[src/rtl/tt_scan_pkg.sv]
// Shared types and sizes for the truth-table scanner (tt_scan) and its settle counter.
package tt_scan_pkg;

  localparam int NUM_MINTERMS = 16;
  localparam int IDX_W        = 4;
  localparam int CNT_W        = 5;

  typedef enum logic [1:0] {
    S_IDLE,
    S_SETTLE,
    S_SAMPLE,
    S_FINISH
  } state_e;

endpackage

[src/rtl/tt_settle_cnt.sv]
// Settle down-counter: loadable, decrements toward zero, flags when the next value is zero.
module tt_settle_cnt
  import tt_scan_pkg::*;
(
  input  logic             clk,
  input  logic             rst_n,
  input  logic             load_i,
  input  logic             dec_i,
  input  logic [CNT_W-1:0] load_val_i,
  output logic [CNT_W-1:0] cnt_o,
  output logic             zero_o
);

  logic [CNT_W-1:0] cnt_q;
  logic [CNT_W-1:0] cnt_d;

  always_comb begin
    cnt_d = cnt_q;
    if (load_i) begin
      cnt_d = load_val_i;
    end else if (dec_i && (cnt_q != '0)) begin
      cnt_d = cnt_q - CNT_W'(1);
    end
  end

  // NOTE: sequential state uses non-blocking assignments; reset is sampled on the clock edge.
  always_ff @(posedge clk) begin
    if (!rst_n) begin
      cnt_q <= '0;
    end else begin
      cnt_q <= cnt_d;
    end
  end

  // Zero flag of the value being written, so the owner can leave on the edge it reaches 0.
  assign zero_o = (cnt_d == '0);
  assign cnt_o  = cnt_q;

endmodule

[src/rtl/tt_scan.sv]
// Truth-table scanner: walks 16 minterms, samples f_in, compares against an expected table.
// Optional second-implementation equivalence check enabled by defining TT_SCAN_DUAL_EN.
module tt_scan
  import tt_scan_pkg::*;
#(
  parameter int SETTLE_CYC = 0
) (
  input  logic                    clk,
  input  logic                    rst_n,
  input  logic                    start,
  input  logic [NUM_MINTERMS-1:0] expected,
  output logic [IDX_W-1:0]        abcd,
  input  logic                    f_in,
`ifdef TT_SCAN_DUAL_EN
  input  logic                    g_in,
  output logic                    equiv,
`endif
  output logic                    busy,
  output logic                    done,
  output logic                    pass,
  output logic [NUM_MINTERMS-1:0] result,
  output logic [4:0]              mismatches
);

  localparam logic [IDX_W-1:0] LAST_IDX   = IDX_W'(NUM_MINTERMS - 1);
  localparam logic [CNT_W-1:0] SETTLE_LD  = CNT_W'(SETTLE_CYC);
  localparam state_e           FIRST_STEP = (SETTLE_CYC == 0) ? S_SAMPLE : S_SETTLE;

  state_e                  state_q, state_d;
  logic [IDX_W-1:0]        idx_q, idx_d;
  logic [NUM_MINTERMS-1:0] exp_q, exp_d;
  logic [NUM_MINTERMS-1:0] result_q, result_d;
  logic [4:0]              mism_q, mism_d;
  logic                    pass_q, pass_d;
  logic                    equiv_q, equiv_d;
  logic                    mismatch_now;
  logic                    diff_now;

  logic             cnt_load;
  logic             cnt_dec;
  logic [CNT_W-1:0] cnt_val;
  logic             cnt_zero;

  // Counter controls depend only on registered state so the zero flag never loops back.
  assign cnt_load = ((state_q == S_IDLE) && start) ||
                    ((state_q == S_SAMPLE) && (idx_q != LAST_IDX));
  assign cnt_dec  = (state_q == S_SETTLE);

  tt_settle_cnt u_settle_cnt (
    .clk        (clk),
    .rst_n      (rst_n),
    .load_i     (cnt_load),
    .dec_i      (cnt_dec),
    .load_val_i (SETTLE_LD),
    .cnt_o      (cnt_val),
    .zero_o     (cnt_zero)
  );

  assign mismatch_now = (f_in != exp_q[idx_q]);
`ifdef TT_SCAN_DUAL_EN
  assign diff_now = (g_in != f_in);
`else
  assign diff_now = 1'b0;
`endif

  // NOTE: every combinational output gets a hold default first, so no latches are inferred.
  always_comb begin
    state_d  = state_q;
    idx_d    = idx_q;
    exp_d    = exp_q;
    result_d = result_q;
    mism_d   = mism_q;
    pass_d   = pass_q;
    equiv_d  = equiv_q;
    unique case (state_q)
      S_IDLE: begin
        if (start) begin
          exp_d    = expected;
          idx_d    = '0;
          result_d = '0;
          mism_d   = '0;
          pass_d   = 1'b0;
          equiv_d  = 1'b1;
          state_d  = FIRST_STEP;
        end
      end
      S_SETTLE: begin
        if (cnt_zero) state_d = S_SAMPLE;
      end
      S_SAMPLE: begin
        result_d[idx_q] = f_in;
        if (mismatch_now) mism_d = mism_q + 5'd1;
        if (diff_now) equiv_d = 1'b0;
        if (idx_q == LAST_IDX) begin
          // Pass is resolved here so it is already valid while done is high.
`ifdef TT_SCAN_DUAL_EN
          pass_d = (mism_d == '0) && equiv_d;
`else
          pass_d = (mism_d == '0);
`endif
          state_d = S_FINISH;
        end else begin
          idx_d   = idx_q + IDX_W'(1);
          state_d = FIRST_STEP;
        end
      end
      S_FINISH: begin
        state_d = S_IDLE;
      end
      default: state_d = S_IDLE;
    endcase
  end

  always_ff @(posedge clk) begin
    if (!rst_n) begin
      state_q  <= S_IDLE;
      idx_q    <= '0;
      exp_q    <= '0;
      result_q <= '0;
      mism_q   <= '0;
      pass_q   <= 1'b0;
      equiv_q  <= 1'b0;
    end else begin
      state_q  <= state_d;
      idx_q    <= idx_d;
      exp_q    <= exp_d;
      result_q <= result_d;
      mism_q   <= mism_d;
      pass_q   <= pass_d;
      equiv_q  <= equiv_d;
    end
  end

  assign busy       = (state_q == S_SETTLE) || (state_q == S_SAMPLE);
  assign abcd       = busy ? idx_q : '0;
  assign done       = (state_q == S_FINISH);
  assign pass       = pass_q;
  assign result     = result_q;
  assign mismatches = mism_q;
`ifdef TT_SCAN_DUAL_EN
  assign equiv      = equiv_q;
`endif

endmodule

[config.mk]
export PLATFORM = ihp-sg13g2
export DESIGN_NAME = tt_scan
export DESIGN_NICKNAME = d
export VERILOG_FILES = /design/src/rtl/tt_scan_pkg.sv /design/src/rtl/tt_settle_cnt.sv /design/src/rtl/tt_scan.sv
export SDC_FILE = /design/constraint.sdc
export NUM_CORES = 1
export LEC_CHECK = 0
export BUFFER_PORTS_ARGS = -buffer_cell sg13g2_buf_4
export CAP_MARGIN = 20
export CELL_PAD_IN_SITES_DETAIL_PLACEMENT = 1
export CELL_PAD_IN_SITES_GLOBAL_PLACEMENT = 2
export CORE_MARGIN = 20
export CORE_UTILIZATION = 35
export DETAILED_ROUTE_END_ITERATION = 8
export GPL_TIMING_DRIVEN = 0
export PLACE_DENSITY_LB_ADDON = 0.1
export SLEW_MARGIN = 0
export SYNTH_ARGS = -nofsm -noshare
export SYNTH_HDL_FRONTEND = slang
export SYNTH_SLANG_ARGS = --single-unit
[constraint.sdc]
create_clock -name clk -period 2.8 [get_ports clk]
set_clock_uncertainty 0.2 [all_clocks]
set_input_delay 0.28 -clock clk [delete_from_list [all_inputs] [get_ports clk]]
set_output_delay 0.28 -clock clk [all_outputs]
set_load 0.02 [all_outputs]
Word level (Yosys, flattened, before mapping)
Cells that the tools add are included.

Register bits: 49. Logic and storage cells: 62. Output and inout bits: 28. Input port bits: 20.

Equal/unequal tests: 10. Order comparisons: 2. Reductions and logical operators: 16. $add $sub $neg: 3. Mux-type cells: 24.

Operator list (count): $pmux 16 s2 (1); $mux 5 (5); $bwmux 16 (1); $mux 16 (1); $mux 4 (3); $logic_not 5->1 (2); $pmux 5 s2 (1); $pmux 2 s4 (1); $pmux 4 s2 (1); $ne 2x2->1 const B (3); $reduce_and 2->1 (3); $reduce_and 3->1 (2); $add 5x1->5 const B (1); $lt 4x5->1 const B (1); $mux 1 (5); $reduce_bool 5->1 (1); $sub 5x1->5 const B (1); $add 4x1->4 const B (1); $bmux 1 s4 (1); $demux 1 s4 (1); $eq 2x2->1 const B (2); $eq 4x4->1 const B (1); $ge 4x1->1 const B (1); $logic_and 1x1->1 (4); 9 further kinds (11).

Logic depth before layout (Yosys ltp)
Gate-level depths: netlist of the first run.

Depth in word-level cells: 8. Mapped depth: 7. Depth with buffers taken out: 5.

Cells and area by module
From an unflattened synthesis of the first run, not the netlist that was laid out.

Cells, all modules: 302. Area, all modules: 4840.7 um^2.

Modules (own cells, without submodules): tt_scan (area each 4242.0 um^2, instances 1, cells an instance 262, seq. area each 2155.5 um^2); tt_settle_cnt (area each 598.7 um^2, instances 1, cells an instance 40, seq. area each 244.9 um^2).

Worst setup path before layout of the first run
No wires, ideal clock.

Kind: register to register. Start: register idx_q[0]. End: register mism_q[0], in the netlist mismatches[0]. Clock period less this slack: 1.599 ns. Path buffers: 2. Cell stages (with the launch flop): 8. Arrival time: 1.275 ns. Library setup time: 0.124 ns. Path slack: 1.201 ns. Required time: 2.476 ns. Cells stage by stage: dfrbpq_1 > buf_16 > buf_16 > mux4_1 > mux4_1 > xnor2_1 > mux2_1 > a21oi_2.

Cells in the longest elaborated chain, start to end: 6.

Ends and longest elaborated chain: start, declared (line tt_scan.sv:30) `logic [IDX_W-1:0] idx_q, idx_d;`; start signal, assigned (line tt_scan.sv:125) `idx_q <= idx_d;`; $bmux 1 s4 (line tt_scan.sv:59) `assign mismatch_now = (f_in != exp_q[idx_q]);`; $mux 1 (not written as such) (line tt_scan.sv:59); $ne 1x1->1 (line tt_scan.sv:59); $mux 5 (line tt_scan.sv:92) `if (mismatch_now) mism_d = mism_q + 5'd1;`; $mux 5 (line tt_scan.sv:75) `unique case (state_q)`; $pmux 5 s2 (line tt_scan.sv:75); end signal, assigned (line tt_scan.sv:128) `mism_q <= mism_d;`; end, declared (line tt_scan.sv:33) `logic [4:0] mism_q, mism_d;`.

No other way between the ends. The select of a mux whose other input is x is not followed. A chain may end at the register's enable or synchronous reset.

Worst setup path in the final report of the first run
Start: register idx_q[3]. End: register mism_q[0], in the netlist mismatches[0].

Same word-level chain as after synthesis.

==> results of run 1 <==
-- metal layers --
layer,vias to the layer above,track usage (%)
Metal1,1265,-
Metal2,1060,15.6
Metal3,17,9.34
Metal4,0,0
Metal5,-,0
-- flip-flops by register name, indices dropped and copies added (netlist names) --
register	cells
exp_q	16
idx_q	4
mismatches	5
pass	1
result	16
state_q	2
u_settle_cnt.cnt_o	5
-- repair_timing --
action,4_1_cts,5_1_grt
setup buffers,0,0
gates resized for setup,0,0
hold endpoints to repair,0,8
hold buffers,0,8
-- logic make-up (layout without fill, tap and decap cells) --
logic type | after synthesis | in the layout | synth area share (%)
DFF | 49 | 49 | 50.7
muxes | 9 | 9 | 5.56
other | 1 | 49 | 0.153
xor gates and xnor gates | 3 | 3 | 0.920
and+or+nand+nor | 150 | 150 | 26.4
AOI/OAI and AO/OA | 56 | 56 | 11.2
buffers and inverters | 24 | 110 | 5.06
-- cell type report --
| type | count | area, um^2 | share of cell area (%) |
|---|---|---|---|
| flip-flops and latches | 49 | 2400 | 38.9 |
| inverters | 7 | 38.1 | 0.617 |
| clock buffers | 9 | 131 | 2.12 |
| multi-input cells | 218 | 2090 | 33.8 |
| clock inverters | 7 | 38.1 | 0.617 |
| tie cells | 49 | 356 | 5.76 |
| plain buffers | 17 | 201 | 3.26 |
| repair buffers | 70 | 922 | 14.9 |
-- metrics by stage --
stage,area [um^2],worst slack (ps),util (%),instances,power (W)
CTS,6040,836,45.9,418,0.00141
detailed placement,5880,865,44.6,402,0.00111
global route,6170,717,46.9,426,0.00145
global placement,5770,1020,43.8,387,0.00111
finish,6170,859,46.9,426,0.00140
floorplan,5080,1200,-,340,0.00106
-- cell usage in the layout, fill, tap and decap left out, types with 4 or more instances in the layout --
master          n
nor2_1         14
dlygate4sd3_1   8
a21oi_1        42
nand3_1        30
tiehi          49
and2_1         13
buf_4          56
buf_1          29
nor3_1          6
inv_1          14
o21ai_1         7
nand2_1        63
nand4_1         5
nand2b_1        6
dfrbpq_1       49
mux2_1          4
mux4_1          5
-- final timing paths --
kind | end | slack [ps] | depth (start not counted)
worst min register to register | u_settle_cnt.cnt_o[4]$_SDFF_PN0_ | 80 | 2
worst max register to register | mismatches[0]$_SDFFE_PN0P_ | 860 | 8
worst max-delay path | mismatches[0]$_SDFFE_PN0P_ | 860 | 8
worst min-delay path | exp_q[6]$_SDFFE_PN0P_ | 10 | 3
-- tightest hold or removal path: cells and delay by family --
family,cells,cell delay [ps]
compound gates,1,50
buf+inv,1,60
simple gates,1,30
-- power by group through the flow --
stage	clock, W	combinational [W]	sequential [W]
finish	0.000290	0.000132	0.000975
global route	0.000334	0.000146	0.000974
CTS	0.000307	0.000126	0.000974
detailed placement	0	0.000126	0.000989
global placement	0	0.000117	0.000988
floorplan	0	0.0000733	0.000987
==> run_results.csv, run 1 <==
group,metric,value,unit
sta,fin_tns_setup,0,ps
logic_synthesis,ys_seq_area_share,50.7,%
sta,tightest_slew,475,ps
sta,report.final.slew_viol_count,0,
floorplan,die_y,156,um
grt,grt_first_pass_wirelength,16.3,mm
worst_hold_path,hp-start,"expected[6]",
grt,grtUsageTotal,6.05,%
sta,finalCritPeriodShare,69.3,%
logic_synthesis,synthCells,292,
worst_setup_path,worstSetupStartpointType,"flip-flop",
floorplan,die_x,156,um
run,maxCapViolCount,0,
sta,setup_violations,0,
power_and_ir_drop,p_leak,430,nW
place,dp_hpwl,8.23,mm
route,wl_per_cell,24.5,um
route,wl_metal2,5.84,mm
grt,antenna_found_initial,0,
worst_setup_path,slowest_stage,"dfrbpq_1",
worst_setup_path,worst-setup-path-type,"reg2reg",
worst_setup_path,worstPathArrival,1860,ps
floorplan,taps,0,
place,gp_congestion,0.483,
route,viasPerCell,5.50,
clock_network,cts.sinks,49,
power_and_ir_drop,intPower,0.00115,W
floorplan,std_cell_rows,30,
clock_network,clockBufferDepth,2,
grt,grt_pass1_vias,2517,
worst_setup_path,critPathMaxFanout,8,
cells_and_area,nets,441,
logic_synthesis,synth_common_cells,"nand2_1 (63), dfrbpq_1 (49), a21oi_1 (42)",
grt,grt-ovfl-total,0,
route,num_vias,2342,
worst_hold_path,hold_class,"in2reg",
floorplan,die_area,0.0244,mm^2
route,top_layer,"Metal4",
route,drt.antenna.violating_nets,0,
clock_network,cts_tree,"done",
route,drc_errors,0,
power_and_ir_drop,power.density,226,mW/mm^2
grt,grt_max_degree,9,
cells_and_area,area_growth_syn_to_layout,30.4,%
worst_setup_path,critPathMaxStageDelay,250,ps
worst_setup_path,crit_path_end_kind,"flip-flop",
logic_synthesis,synth_ff_type,"dfrbpq_1",
route,wl,10.4,mm
sta,timing.fmax,0.515,GHz
worst_setup_path,critPathBufInv,3,
floorplan,initial_core_util,36.0,%
worst_setup_path,cp-startpoint,"idx_q[3]$_SDFFE_PN0P_",
route,wl_metal3,4.45,mm
logic_synthesis,yosys.area.top_type,"dfrbpq_1",
power_and_ir_drop,p_clk_share,20.7,%
logic_synthesis,ys_warn_count,1,
power_and_ir_drop,sequentialPowerShare,69.8,%
sta,rsz0062_at_grt,"no",
power_and_ir_drop,power_frac_comb,9.5,%
sta,fin_hold_ws,13.0,ps
logic_synthesis,ys_top_cells_by_area,"dfrbpq_1 (51%), nand2_1 (9.7%), a21oi_1 (8.0%)",
sta,max_slew_margin,81.0,%
floorplan,fp.coreArea,0.0132,mm^2
clock_network,root_buffer,"buf_4",
sta,finalCriticalPeriod,1940,ps
place,placement.io_buffers,47,
clock_network,cts_buffers,9,
cells_and_area,fillers,927,
power_and_ir_drop,vdd_drop_max,5.05,mV
clock_network,clkTransAtPathRegs,50,ps
sta,drv_fanout,0,
logic_synthesis,synth_top_area_share,50.7,%
logic_synthesis,yosysUniqueCellTypes,28,
logic_synthesis,ys_ff_latch,49,
clock_network,htreeDepth,3,
worst_setup_path,path_cells,"buf_2, buf_1, mux4_1, mux4_1, xnor2_1, buf_1, mux2_1, a21oi_2",
logic_synthesis,avgSynthCellArea,16.2,um^2
route,dr.pass1.iters,4,
route,drt-initial-drc-count,91,
logic_synthesis,synth_most_common_cell,"nand2_1",
power_and_ir_drop,power.switching_fraction,17.4,%
worst_setup_path,critPathTopFamily,"multiplexers",
power_and_ir_drop,switching_power,0.000243,W
sta,hold_violations,0,
logic_synthesis,synthesis.area,0.00474,mm^2
worst_setup_path,required,2710,ps
route,wl_metal4,137,um
cells_and_area,diodes,0,
outcome,run_status,"finished clean",
clock_network,clock_latency,240,ps
worst_setup_path,r2r_start,"idx_q[3]$_SDFFE_PN0P_",
cells_and_area,layout-drive-gt1-share,14.1,%
floorplan,top_level_ports,48,
No activity file was read; power rests on OpenSTA's default activity.
==> inputs of run 2 (changes only) <==
==> constraint.sdc (replaced) <==
create_clock -name clk -period 1.9 [get_ports clk]
set_clock_uncertainty 0.2 [all_clocks]
set_input_delay 0.19 -clock clk [delete_from_list [all_inputs] [get_ports clk]]
set_output_delay 0.19 -clock clk [all_outputs]
set_load 0.02 [all_outputs]
==> run 2 against run 1 <==
Compared with the run above:
- combinational power is 58% higher
- setup slack worse by 690 ps
- fmax grew 12%
- total power up 49%
- final area is 2.8% higher
- count of clock-buffer cells in the layout is the same
- register-to-register slack got worse by 690 ps
- largest power group unchanged
==> run_results.csv, run 2 (synthesis results as in run 1) <==
group,metric,value,unit
outcome,run_status,"finished clean",
sta,report.final.slew_viol_count,0,
cells_and_area,layout-drive-gt1-share,14.2,%
worst_setup_path,critPathTopFamily,"multiplexers",
worst_setup_path,required,1820,ps
worst_setup_path,critPathBufInv,3,
worst_setup_path,critPathMostFrequentCell,"buf_2",
route,wl_metal2,6.01,mm
clock_network,clockBufferDepth,2,
grt,grtUsageTotal,6.10,%
worst_setup_path,crit_path_end_kind,"flip-flop",
sta,max_slew_margin,81.0,%
floorplan,std_cell_rows,30,
clock_network,clock_latency,240,ps
run,maxCapViolCount,0,
power_and_ir_drop,p_leak,423,nW
sta,fin_tns_setup,0,ps
worst_hold_path,hold_class,"in2reg",
worst_setup_path,worstSetupStartpointType,"flip-flop",
route,num_vias,2367,
grt,antenna_found_initial,0,
power_and_ir_drop,vdd_drop_max,7.35,mV
cells_and_area,diodes,0,
clock_network,cts_tree,"done",
floorplan,top_level_ports,48,
grt,grt-ovfl-total,0,
route,wl_per_cell,24.0,um
sta,drv_fanout,0,
place,gp_congestion,0.483,
route,wl_metal4,47,um
power_and_ir_drop,power,0.00207,W
cells_and_area,area_growth_syn_to_layout,34.1,%
worst_setup_path,critPathMaxFanout,8,
route,top_layer,"Metal4",
sta,finalCriticalPeriod,1730,ps
power_and_ir_drop,power.density,327,mW/mm^2
floorplan,die_x,156,um
route,dr.pass1.iters,4,
route,viasPerCell,5.42,
cells_and_area,fillers,917,
place,placement.io_buffers,47,
sta,timing.fmax,0.577,GHz
worst_setup_path,worstPathArrival,1650,ps
route,drc_errors,0,
cells_and_area,nets,452,
clock_network,clkTransAtPathRegs,50,ps
clock_network,htreeDepth,3,
cells_and_area,final_util,48.2,%
floorplan,die_area,0.0244,mm^2
grt,grt_max_degree,9,
route,wl_metal3,4.44,mm
clock_network,root_buffer,"buf_4",
route,drt-initial-drc-count,100,
sta,rsz0062_at_grt,"no",
place,dp_hpwl,8.23,mm
floorplan,initial_core_util,36.0,%
cells_and_area,layout_commonest_cell,"nand2_1",
cells_and_area,layout_common_cells,"nand2_1 (63), buf_4 (56), dfrbpq_1 (49), tiehi (49), a21oi_1 (42)",
worst_setup_path,worst-setup-path-type,"reg2reg",
floorplan,die_y,156,um
floorplan,fp.coreArea,0.0132,mm^2
clock_network,cts.sinks,49,
floorplan,taps,0,
route,wl,10.5,mm
sta,setup_violations,0,
worst_setup_path,critPathMaxStageDelay,250,ps
worst_setup_path,slowest_stage,"dfrbpq_1",
clock_network,cts_buffers,9,
route,drt.antenna.violating_nets,0,
sta,finalCritPeriodShare,91.1,%
sta,hold_violations,0,
sta,tightest_slew,475,ps
worst_setup_path,path_cells,"buf_2, buf_2, mux4_1, mux4_1, xnor2_1, buf_2, mux2_1, a21oi_2",
grt,grt_first_pass_wirelength,16.6,mm
grt,grt_pass1_vias,2581,
-- run 2: cell count changes in the layout (fill, tap and decap cells not counted), sizes merged --
cell	delta
buf	+1
dlygate4sd3	+10
-- run 2: worst register-to-register path: cells and delay by family, from the launching register on --
kind | cells | stage delay, ps
muxes | 3 | 550
DFF | 1 | 250
buffers and inverters | 3 | 430
xor gates and xnor gates | 1 | 120
AOI/OAI and AO/OA | 1 | 60
-- run 2: worst paths after layout --
| check | start | to | slack (ps) | depth (start not counted) |
|---|---|---|---|---|
| worst max register to register | idx_q[3]$_SDFFE_PN0P_ | mismatches[0]$_SDFFE_PN0P_ | 170 | 8 |
| worst max-delay path | idx_q[3]$_SDFFE_PN0P_ | mismatches[0]$_SDFFE_PN0P_ | 170 | 8 |
| worst min-delay path | start | state_q[1]$_SDFFE_PN0P_ | 60 | 3 |
| worst min register to register | u_settle_cnt.cnt_o[4]$_SDFF_PN0_ | u_settle_cnt.cnt_o[4]$_SDFF_PN0_ | 80 | 2 |
-- run 2: area by class of cell --
type | instances | area (um^2) | share of cell area, %
sequential | 49 | 2400 | 37.8
multi-input combinational | 218 | 2090 | 32.9
timing repair buffer | 81 | 1100 | 17.3
tie | 49 | 356 | 5.60
buffer | 17 | 201 | 3.17
clock buffer | 9 | 131 | 2.06
clock inverter | 7 | 38.1 | 0.600
inverter | 7 | 38.1 | 0.600
-- run 2: routing by layer --
| layer | vias up | global-route usage (%) |
|---|---|---|
| Metal1 | 1288 | - |
| Metal4 | 0 | 0 |
| Metal2 | 1065 | 15.9 |
| Metal3 | 14 | 9.28 |
| Metal5 | - | 0 |
-- run 2: metrics by stage --
step / area (um^2) / cells / setup WS (ps) / hold WS, ps
finish: 6350 / 437 / 168 / 60.3
global route: 6350 / 437 / 73.8 / 74.1
CTS: 6340 / 436 / 74.4 / 58.7
detailed placement: 5880 / 402 / -35.0 / 73.1
global placement: 5770 / 387 / 124 / 66.5
floorplan: 5080 / 340 / 301 / 54.3
-- run 2: timing repair --
item                                    CTS  global route
resized for setup                         2             0
hold buffers                             18             0
hold endpoints to repair                 20             0
pin swaps                                 0             1
setup buffers                             0             1
gates cloned                              0             0
endpoints found under the setup margin    2             2
-- run 2: report_power, final --
group	switching, W	internal [W]	total, W
sequential	0.0000135	0.00142	0.00144
combinational	0.000106	0.000103	0.000209
clock	0.000243	0.000186	0.000429
total	0.000363	0.00171	0.00207
==> inputs of run 3 (changes only) <==
--- a/config.mk
+++ b/config.mk
@@ -12,6 +12,7 @@
 export CORE_MARGIN = 20
 export CORE_UTILIZATION = 35
 export DETAILED_ROUTE_END_ITERATION = 8
+export GPL_ROUTABILITY_DRIVEN = 0
 export GPL_TIMING_DRIVEN = 0
 export PLACE_DENSITY_LB_ADDON = 0.1
 export SLEW_MARGIN = 0
==> constraint.sdc (replaced) <==
create_clock -name clk -period 1.9 [get_ports clk]
set_clock_uncertainty 0.2 [all_clocks]
set_input_delay 0.38 -clock clk [delete_from_list [all_inputs] [get_ports clk]]
set_output_delay 0.38 -clock clk [all_outputs]
set_load 0.02 [all_outputs]
==> run 3 against run 2 <==
Compared with the run above:
- setup slack worse by 2.0 ps
- die area stayed put
- cell count is 4.1% lower
- count of clock-buffer cells in the layout unchanged
- critical endpoint is now abcd[0]
- largest cell class unchanged
==> run_results.csv, run 3 (synthesis results as in run 1) <==
group,metric,value,unit
sta,timing.fmax,0.577,GHz
floorplan,initial_core_util,36.0,%
worst_setup_path,path_cells,"nand2b_1, buf_1, buf_1, nand2_1, and2_1, buf_4",
grt,grt-ovfl-total,0,
worst_setup_path,worst-setup-path-type,"reg2out",
floorplan,top_level_ports,48,
run,maxCapViolCount,0,
floorplan,fp.coreArea,0.0132,mm^2
grt,grt_pass1_vias,2517,
route,dr.pass1.iters,4,
cells_and_area,final_util,46.0,%
worst_setup_path,worstPathArrival,1150,ps
cells_and_area,area_growth_syn_to_layout,27.9,%
clock_network,cts.sinks,49,
grt,antenna_found_initial,0,
worst_setup_path,required,1320,ps
worst_setup_path,critPathMaxStageDelay,230,ps
route,viasPerCell,5.53,
cells_and_area,layout_common_cells,"nand2_1 (63), buf_4 (56), dfrbpq_1 (49), tiehi (49), a21oi_1 (42)",
grt,grtUsageTotal,6.05,%
clock_network,root_buffer,"buf_4",
sta,fin_tns_setup,0,ps
route,wl_metal2,5.87,mm
clock_network,cts_buffers,9,
cells_and_area,layout_commonest_cell,"nand2_1",
power_and_ir_drop,p_leak,436,nW
route,wl,10.4,mm
cells_and_area,layout-drive-gt1-share,14.8,%
grt,grt_max_degree,9,
sta,hold_violations,0,
route,num_vias,2317,
floorplan,taps,0,
worst_setup_path,worstSetupStartpointType,"flip-flop",
route,wl_metal3,4.45,mm
sta,max_slew_margin,81.1,%
worst_setup_path,critPathBufInv,3,
power_and_ir_drop,vdd_drop_max,7.19,mV
route,drc_errors,0,
sta,finalCritPeriodShare,91.2,%
worst_hold_path,hold_end,"u_settle_cnt.cnt_o[4]$_SDFF_PN0_",
place,place_ws,-35.0,ps
sta,report.final.slew_viol_count,0,
worst_setup_path,r2r_start,"idx_q[3]$_SDFFE_PN0P_",
worst_setup_path,critPathTopFamily,"simple AND/OR/NAND/NOR gates",
outcome,run_status,"finished clean",
clock_network,clockBufferDepth,2,
worst_hold_path,hold_depth,2,
sta,finalCriticalPeriod,1730,ps
floorplan,die_area,0.0244,mm^2
worst_setup_path,critPathMaxFanout,8,
worst_setup_path,slowest_stage,"dfrbpq_1",
route,wl_per_cell,24.7,um
place,placement.io_buffers,47,
route,drt-initial-drc-count,94,
floorplan,die_y,156,um
sta,worst_slack,166,ps
sta,drv_fanout,0,
clock_network,clock_latency,240,ps
grt,grt_first_pass_wirelength,16.3,mm
worst_setup_path,r2r_cells,8,
clock_network,clkTransAtPathRegs,50,ps
clock_network,htreeDepth,3,
sta,setup_violations,0,
worst_setup_path,crit_path_end_kind,"primary output",
route,drt.antenna.violating_nets,0,
worst_hold_path,hp-start,"u_settle_cnt.cnt_o[4]$_SDFF_PN0_",
route,top_layer,"Metal4",
worst_setup_path,rrSetupSlack,170,ps
floorplan,die_x,156,um
worst_setup_path,critPathMostFrequentCell,"buf_1",
clock_network,cts_tree,"done",
floorplan,std_cell_rows,30,
worst_setup_path,path_depth,6,
worst_setup_path,rr_endpoint,"mismatches[0]$_SDFFE_PN0P_",
place,dp_hpwl,8.23,mm
sta,tightest_slew,473,ps
worst_hold_path,hold_class,"reg2reg",
route,wl_metal4,49,um
cells_and_area,diodes,0,
sta,rsz0062_at_grt,"no",
cells_and_area,fillers,934,
clock_network,holdBufCountCts,0,
cells_and_area,nets,434,
power_and_ir_drop,power.density,338,mW/mm^2
-- run 3: cell type report --
| cell class | instances | area (um^2) | area share, % |
|---|---|---|---|
| flip-flops and latches | 49 | 2400 | 39.6 |
| multi-input cells | 218 | 2090 | 34.5 |
| clock inverters | 7 | 38.1 | 0.629 |
| repair buffers | 63 | 802 | 13.2 |
| clock buffers | 9 | 131 | 2.16 |
| tie cells | 49 | 356 | 5.87 |
| plain buffers | 17 | 201 | 3.33 |
| inverters | 7 | 38.1 | 0.629 |
-- run 3: report_power, final --
part / internal (W) / switching (W) / total, W
logic: 0.0000832 / 0.000103 / 0.000186
registers: 0.00142 / 0.0000136 / 0.00144
clock network: 0.000186 / 0.000240 / 0.000426
-- run 3: repair_timing --
action | in CTS | in global routing
setup buffers | 0 | 1
pin swaps | 0 | 1
endpoints found under the setup margin | 2 | 2
resized for setup | 2 | 0
-- run 3: stage by stage --
step | instance area (um^2) | total power [W] | instances | hold slack (ps)
final | 6050 | 0.00205 | 419 | 81.2
after global routing | 6050 | 0.00213 | 419 | 85.4
after CTS | 6050 | 0.00207 | 418 | 87.2
after detailed placement | 5880 | 0.00164 | 402 | 73.1
after global placement | 5770 | 0.00163 | 387 | 66.5
after floorplan | 5080 | 0.00156 | 340 | 54.3
-- run 3: worst register-to-register path, stage by stage (launching register included) --
cell,delay (ps)
dfrbpq_1,250
buf_2,120
buf_2,140
mux4_1,160
mux4_1,200
xnor2_1,120
buf_2,160
mux2_1,190
a21oi_2,60
-- run 3: layer usage --
| metal | vias to the layer above | global-route usage [%] |
|---|---|---|
| Metal2 | 1050 | 15.6 |
| Metal5 | - | 0 |
| Metal4 | 0 | 0 |
| Metal3 | 16 | 9.34 |
| Metal1 | 1251 | - |
-- run 3: worst max path at each step --
stage | slack [ps] | to | from
after global placement | 120 | mismatches[0]$_SDFFE_PN0P_ | idx_q[0]$_SDFFE_PN0P_
after global routing | 70 | pass$_SDFFE_PN0P_ | idx_q[3]$_SDFFE_PN0P_
after CTS | 70 | mismatches[0]$_SDFFE_PN0P_ | idx_q[3]$_SDFFE_PN0P_
after floorplan | 300 | mismatches[0]$_SDFFE_PN0P_ | idx_q[0]$_SDFFE_PN0P_
final | 170 | abcd[0] | state_q[0]$_SDFFE_PN0P_
after detailed placement | -40 | mismatches[0]$_SDFFE_PN0P_ | idx_q[3]$_SDFFE_PN0P_
